--- config.mk ---
export PLATFORM = ihp-sg13g2
export DESIGN_NAME = serial_adder
export DESIGN_NICKNAME = d
export VERILOG_FILES = /design/src/rtl/serial_adder.sv
export SDC_FILE = /design/constraint.sdc
export NUM_CORES = 1
export LEC_CHECK = 0
export ABC_AREA = 0
export BUFFER_PORTS_ARGS = -buffer_cell sg13g2_buf_1
export CORE_AREA = 20 20 97 100
export CTS_BUF_LIST = sg13g2_buf_16
export DETAILED_ROUTE_END_ITERATION = 6
export DIE_AREA = 0 0 117 120
export PLACE_DENSITY = 0.73
export REMOVE_ABC_BUFFERS = 1
export SLEW_MARGIN = 25
export SYNTH_ARGS = -nofsm -noshare
export SYNTH_HDL_FRONTEND = slang
export SYNTH_SLANG_ARGS = --single-unit
--- constraint.sdc ---
create_clock -name clk -period 2.3 [get_ports clk]
set_input_delay 0.23 -clock clk [delete_from_list [all_inputs] [get_ports clk]]
set_output_delay 0.23 -clock clk [all_outputs]
set_load 0.005 [all_outputs]
--- src/rtl/serial_adder.sv ---
// rtl/serial_adder.sv - bit-serial LSB-first adder (optional subtract via SERIAL_ADDER_SUB_EN)
module serial_adder #(
  parameter int WIDTH = 8
) (
  input  logic             clk,
  input  logic             rst_n,
  input  logic             start,
  input  logic [WIDTH-1:0] a,
  input  logic [WIDTH-1:0] b,
`ifdef SERIAL_ADDER_SUB_EN
  input  logic             sub,
`endif
  output logic             busy,
  output logic             done,
  output logic [WIDTH-1:0] sum,
  output logic             cout
);

  localparam int CW = (WIDTH > 1) ? $clog2(WIDTH) : 1;
  localparam logic [CW-1:0] LAST = CW'(WIDTH - 1);

  typedef enum logic [1:0] {IDLE, ADD, DONE} state_t;

  state_t           state;
  logic [WIDTH-1:0] a_sh;
  logic [WIDTH-1:0] b_sh;
  logic             carry;
  logic [CW-1:0]    cnt;
  logic             s;
  logic             c_next;
  logic             sub_in;

`ifdef SERIAL_ADDER_SUB_EN
  assign sub_in = sub;
`else
  assign sub_in = 1'b0;
`endif

  // single full-adder cell on the current LSBs
  assign s      = a_sh[0] ^ b_sh[0] ^ carry;
  assign c_next = (a_sh[0] & b_sh[0]) | (a_sh[0] & carry) | (b_sh[0] & carry);

  // control FSM plus datapath shift registers, one bit per ADD cycle
  always_ff @(posedge clk) begin
    if (!rst_n) begin
      state <= IDLE;
      busy  <= 1'b0;
      done  <= 1'b0;
      sum   <= '0;
      cout  <= 1'b0;
      a_sh  <= '0;
      b_sh  <= '0;
      carry <= 1'b0;
      cnt   <= '0;
    end else begin
      done <= 1'b0;
      case (state)
        IDLE: begin
          busy <= 1'b0;
          if (start) begin
            a_sh  <= a;
            // subtract = add inverted b with carry-in preset to 1
            b_sh  <= b ^ {WIDTH{sub_in}};
            carry <= sub_in;
            cnt   <= '0;
            sum   <= '0;
            busy  <= 1'b1;
            state <= ADD;
          end
        end
        ADD: begin
          a_sh  <= a_sh >> 1;
          b_sh  <= b_sh >> 1;
          carry <= c_next;
          sum   <= {s, sum[WIDTH-1:1]};
          if (cnt == LAST) begin
            // last bit: keep cnt in range and publish the final carry
            cnt   <= '0;
            cout  <= c_next;
            done  <= 1'b1;
            state <= DONE;
          end else begin
            cnt <= cnt + 1'b1;
          end
        end
        DONE: begin
          busy  <= 1'b0;
          state <= IDLE;
        end
        default: begin
          busy  <= 1'b0;
          state <= IDLE;
        end
      endcase
    end
  end

endmodule

==> flow_metrics.env, run 1 <==
export IMPL_synth_compound_area_share_pct=21.6
export IMPL_die_w_um=117
export IMPL_drv_fanout=0
export IMPL_slew_violations=0
export IMPL_worst_pin_slew_ns=0.263
export IMPL_drv_cap=0
export IMPL_synthXorXnorAreaFrac_pct=1.01
export IMPL_worst_ep_required_time_ns=2.34
export IMPL_row_count=20
export IMPL_synth_comb_area_leader="compound AO/OA/AOI/OAI gates"
export IMPL_synth_cell_type_count=24
export IMPL_p_leak_nw=156
export IMPL_wl_per_cell_um=19.4
export IMPL_die_area_um2=14000
export IMPL_ys_ff_latch=33
export IMPL_place_ws_ns=1.12
export IMPL_cts_buffers=9
export IMPL_synthSimpleGateAreaFrac_pct=12.2
export IMPL_synth_seq_area_share_pct=56.3
export IMPL_cp_end_kind="flop"
export IMPL_final_min_clock_period_ns=1.18
export IMPL_netlist_instances=160
export IMPL_dr_wl_metal4_um=42
export IMPL_yosys_warnings=1
export IMPL_rsz0062_at_grt="false"
export IMPL_pin_count=30
export IMPL_cts_tree="built"
export IMPL_relSlewSlack_pct=89.5
export IMPL_setup_slack_ns=1.12
export IMPL_min_path_type="in2reg"
export IMPL_crit_type="reg2reg"
export IMPL_fmax_ghz=0.844
export IMPL_antenna_left=0
export IMPL_vias=1270
export IMPL_dp_hpwl_um=3530
export IMPL_cts_buffer_depth=2
export IMPL_nets=255
export IMPL_core_area_um2=5810
export IMPL_worstPathArrival_ns=1.22
export IMPL_io_buffers=29
export IMPL_grt_pass1_wl_um=7830
export IMPL_dr_pass1_iters=4
export IMPL_routed_wl_um=4680
export IMPL_drc_errors=0
export IMPL_power_density_nw_per_um2=459
export IMPL_metal2_length_um=2460
export IMPL_period_share_pct=51.5
export IMPL_p_total_w=0.00168
export IMPL_avgSynthCellArea_um2=18.0
export IMPL_fp_dieH_um=120
export IMPL_cts_sinks=33
export IMPL_cts_resized_gates=0
export IMPL_antenna_found_initial=0
export IMPL_synthMuxAreaShare_pct=0.695
export IMPL_setup_viol=0
export IMPL_via_per_inst=5.27
export IMPL_finClkSkew_ns=0.00126
export IMPL_grt_start_max_net_pins=9
export IMPL_root_buffer="buf_16"
export IMPL_path_clk_slew_ns=0.02
export IMPL_n_antenna_cell=0
export IMPL_peakVddDrop_mv=2.73
export IMPL_wl_metal3_um=2180
export IMPL_hold_ws_ns=0.235
export IMPL_tap_cells=0
export IMPL_setup_tns_final_ns=0
export IMPL_routabilityCongestion=0.499
export IMPL_cts_setup_buffers=0
export IMPL_run_status="complete, no violations"
export IMPL_finalHoldViolations=0
export IMPL_ctsHoldBuffers=0
export IMPL_syn_to_final_growth_pct=27.7
export IMPL_cts_htree_levels=3
export IMPL_first_iter_violations=45
export IMPL_syn_area_um2=2870
export IMPL_overflow=0
export IMPL_grt_pass1_vias=1360
export IMPL_clock_latency_ns=0.16
export IMPL_start_util_pct=49.5
export IMPL_drive_above_1_share_pct=6.22
export IMPL_worstPathMaxFanout=8
export IMPL_grt_total_usage_pct=5.08
export IMPL_cp_start_kind="flop"
stage by stage:
stage	area [um^2]	cells	util, %
final	3670	241	63.2
after global routing	3670	241	63.2
after CTS	3670	241	63.2
after detailed placement	3220	225	55.5
after global placement	3220	225	55.5
after floorplan	2900	181	-
synthesized netlist by cell type, drive strengths merged:
| master | n | share of area [%] |
|---|---|---|
| nand2 | 15 | 3.8 |
| inv | 4 | 0.88 |
| a21oi | 34 | 11 |
| xnor2 | 2 | 1.0 |
| and3 | 1 | 0.44 |
| a22oi | 12 | 4.5 |
| nor3 | 3 | 0.95 |
| nor2 | 18 | 4.7 |
| tiehi | 1 | 0.25 |
| nand3 | 2 | 0.63 |
| a21o | 1 | 0.44 |
| nand4 | 2 | 0.76 |
| o21ai | 18 | 5.7 |
| mux2 | 1 | 0.69 |
| or4 | 1 | 0.51 |
| nand2b | 1 | 0.51 |
| buf | 11 | 7.1 |
| dfrbpq | 33 | 56 |
layout by cell type, fill, tap and decap left out:
master,Yosys,layout
and3_1,1,1
or4_1,1,1
nor2_2,1,1
a21oi_2,1,1
o21ai_1,18,18
inv_1,2,9
buf_16,0,9
a21o_1,1,1
mux2_2,1,1
a22oi_1,12,12
a21oi_1,33,33
nand2_1,15,15
inv_2,2,2
nand2b_2,1,1
xnor2_1,2,2
nand4_1,2,2
nor2_1,17,17
dfrbpq_1,33,33
nor3_1,3,3
buf_1,2,44
tiehi,1,33
nand3_1,2,2
per-layer routing:
metal   track usage, %  part of all wire, %  vias to the layer above
Metal5               0                    0                        -
Metal4               0                 0.90                        0
Metal3            8.32                   47                        6
Metal2            12.6                   52                      551
Metal1               -                    -                      713
power by group:
| part | internal (W) | total (W) | switching (W) |
|---|---|---|---|
| Sequential | 0.000811 | 0.000822 | 0.0000116 |
| Clock | 0.000576 | 0.000782 | 0.000206 |
| Combinational | 0.0000275 | 0.0000779 | 0.0000504 |
flip-flops by register name, indices dropped and copies added (netlist names):
signal	count
a_sh	8
cout	1
b_sh	8
done	1
cnt	3
busy	1
carry	1
sum	8
state	2
critical path, cell delays in order, from the launching register on:
cell and delay [ns]:
dfrbpq_1 0.21, buf_1 0.18, a21o_1 0.17, buf_1 0.16, buf_1 0.18, a22oi_1 0.11
nor2_1 0.06
kinds of logic (layout without fill, tap and decap cells):
kind of cell	count (synthesis)	count (layout)
AND/OR/NAND/NOR	43	43
multiplexers	1	1
AO/OA/AOI/OAI	65	65
XOR/XNOR	2	2
flip-flops	33	33
buffers and inverters	15	64
other	1	33
final cells by class:
| type | instances | area (um^2) |
|---|---|---|
| Timing Repair Buffer | 44 | 319 |
| Inverter | 4 | 25.4 |
| Multi-Input combinational cell | 111 | 1020 |
| Sequential cell | 33 | 1620 |
| Clock buffer | 9 | 408 |
| Fill cell | 299 | 2140 |
| Tie cell | 33 | 240 |
| Clock inverter | 7 | 38.1 |
worst paths after layout:
path / slack (ns) / from / end / cells after the start
setup / recovery: 1.12 / state[1] / sum[2] / 6
hold / removal: 0.23 / b[1] / b_sh[1] / 3
setup reg to reg: 1.12 / state[1] / sum[2] / 6
hold reg to reg: 0.31 / state[1] / done / 1
Power figures use the tool's default switching activity.
==> run 2, diff against run 1 <==
--- a/config.mk
+++ b/config.mk
@@ -11,7 +11,7 @@
 export CTS_BUF_LIST = sg13g2_buf_16
 export DETAILED_ROUTE_END_ITERATION = 6
 export DIE_AREA = 0 0 117 120
-export PLACE_DENSITY = 0.73
+export PLACE_DENSITY = 0.76
 export REMOVE_ABC_BUFFERS = 1
 export SLEW_MARGIN = 25
 export SYNTH_ARGS = -nofsm -noshare
==> constraint.sdc (replaced) <==
create_clock -name clk -period 1 [get_ports clk]
set_input_delay 0.1 -clock clk [delete_from_list [all_inputs] [get_ports clk]]
set_output_delay 0.1 -clock clk [all_outputs]
set_load 0.005 [all_outputs]
==> run 2 against run 1 <==
Net effect:
- global-route usage barely moved
- highest routed layer unchanged
- clock power grew 130%
- critical path type unchanged
- largest power group unchanged
- clock skew is essentially flat
- non-clock buffer count rose by 1
- worst setup slack got worse by 1.1 ns
- critical endpoint is now cout
==> flow_metrics.env, run 2 (synthesis results as in run 1) <==
export IMPL_fmax_ghz=1.06
export IMPL_final_cell_area_um2=3710
export IMPL_drv_fanout=0
export IMPL_setup_viol=0
export IMPL_finalHoldViolations=0
export IMPL_cts_resized_gates=0
export IMPL_nets=256
export IMPL_die_w_um=117
export IMPL_fp_dieH_um=120
export IMPL_syn_to_final_growth_pct=28.9
export IMPL_setup_tns_final_ns=0
export IMPL_power_density_nw_per_um2=1050
export IMPL_rsz0062_at_grt="false"
export IMPL_overflow=0
export IMPL_cts_htree_levels=3
export IMPL_core_area_um2=5810
export IMPL_root_buffer="buf_16"
export IMPL_slew_violations=0
export IMPL_period_share_pct=94.4
export IMPL_pin_count=30
export IMPL_layout_common_cells="40 x buf_1, 33 x a21oi_1, 33 x dfrbpq_1, 33 x tiehi, 18 x o21ai_1"
export IMPL_n_antenna_cell=0
export IMPL_die_area_um2=14000
export IMPL_antenna_found_initial=0
export IMPL_peakVddDrop_mv=9.89
export IMPL_io_buffers=29
export IMPL_cts_sinks=33
export IMPL_dp_hpwl_um=3630
export IMPL_cts_buffers=9
export IMPL_p_leak_nw=154
export IMPL_routabilityCongestion=0.497
export IMPL_routed_wl_um=4730
export IMPL_finClkSkew_ns=0.00166
export IMPL_grt_pass1_vias=1338
export IMPL_row_count=20
export IMPL_vias=1264
export IMPL_worstPathArrival_ns=0.97
export IMPL_final_common_cell="buf_1"
export IMPL_place_ws_ns=0.0439
export IMPL_drc_errors=0
export IMPL_ctsHoldBuffers=0
export IMPL_cts_setup_buffers=0
export IMPL_p_total_w=0.00388
export IMPL_multi_input_comb_area_um2=1020
export IMPL_wl_per_cell_um=19.5
export IMPL_cp_end_kind="flop"
export IMPL_relSlewSlack_pct=88.9
export IMPL_final_min_clock_period_ns=0.944
export IMPL_dr_pass1_iters=4
export IMPL_tap_cells=0
export IMPL_grt_start_max_net_pins=9
export IMPL_min_path_type="in2reg"
export IMPL_antenna_left=0
export IMPL_cts_buffer_depth=2
export IMPL_grt_total_usage_pct=5.04
export IMPL_via_per_inst=5.22
export IMPL_grt_pass1_wl_um=7770
export IMPL_start_util_pct=49.5
export IMPL_cp_start_kind="flop"
export IMPL_setup_slack_ns=0.0563
export IMPL_cts_tree="built"
export IMPL_final_cells=242
export IMPL_drv_cap=0
export IMPL_largestRegisters="a_sh x8, b_sh x8, sum x8"
export IMPL_fillers=301
export IMPL_seq_area_um2=1620
export IMPL_clock_latency_ns=0.16
export IMPL_path_clk_slew_ns=0.02
export IMPL_run_status="complete, no violations"
export IMPL_worst_ep_required_time_ns=1.03
export IMPL_placed_area_um2=3260
export IMPL_crit_type="reg2reg"
export IMPL_place_inst=226
export IMPL_drive_above_1_share_pct=8.26
export IMPL_first_iter_violations=44
export IMPL_worst_pin_slew_ns=0.278
export IMPL_worstPathMaxFanout=6
-- run 2: changes by cell type in the layout (fill, tap and decap cells not counted), sizes merged --
cell and delta:
buf +1
-- run 2: area by class of cell --
class,count,area share [%]
Clock buffer,9,11.0
Sequential cell,33,43.6
Clock inverter,7,1.03
Timing Repair Buffer,45,9.60
Inverter,4,0.686
Tie cell,33,6.46
Multi-Input combinational cell,111,27.6
-- run 2: power breakdown --
| part | internal [W] | total [W] | switching (W) |
|---|---|---|---|
| registers | 0.00186 | 0.00189 | 0.0000278 |
| logic | 0.0000715 | 0.000189 | 0.000117 |
| clock network | 0.00132 | 0.00179 | 0.000470 |
-- run 2: final timing paths --
check         start  slack (ns)  cells after the start  endpoint
max          cnt[0]        0.06                      3      cout
min            a[4]        0.11                      3   a_sh[4]
max reg2reg  cnt[0]        0.06                      3      cout
min reg2reg    busy        0.30                      2      busy
-- run 2: through the flow --
step           hold WS, ns  utilization, %
2_1_floorplan        0.187               -
3_3_place_gp         0.265            56.1
3_5_place_dp         0.267            56.1
4_1_cts             0.0987            63.8
5_1_grt              0.103            63.8
6_report             0.106            63.8
-- run 2: worst max-delay path, stage by stage, from the launching register on --
cell and delay, ns:
dfrbpq_1 0.24, nand4_1 0.29, or4_1 0.23, a21oi_1 0.07
-- run 2: metal layers --
metal   wire length [um]  vias up  GRT usage, %  share of wire [%]
Metal2              2550      545          12.8                 54
Metal1                 -      717             -                  -
Metal3              2170        2          8.02                 46
Metal5                 0        -             0                  0
Metal4                10        0             0               0.21
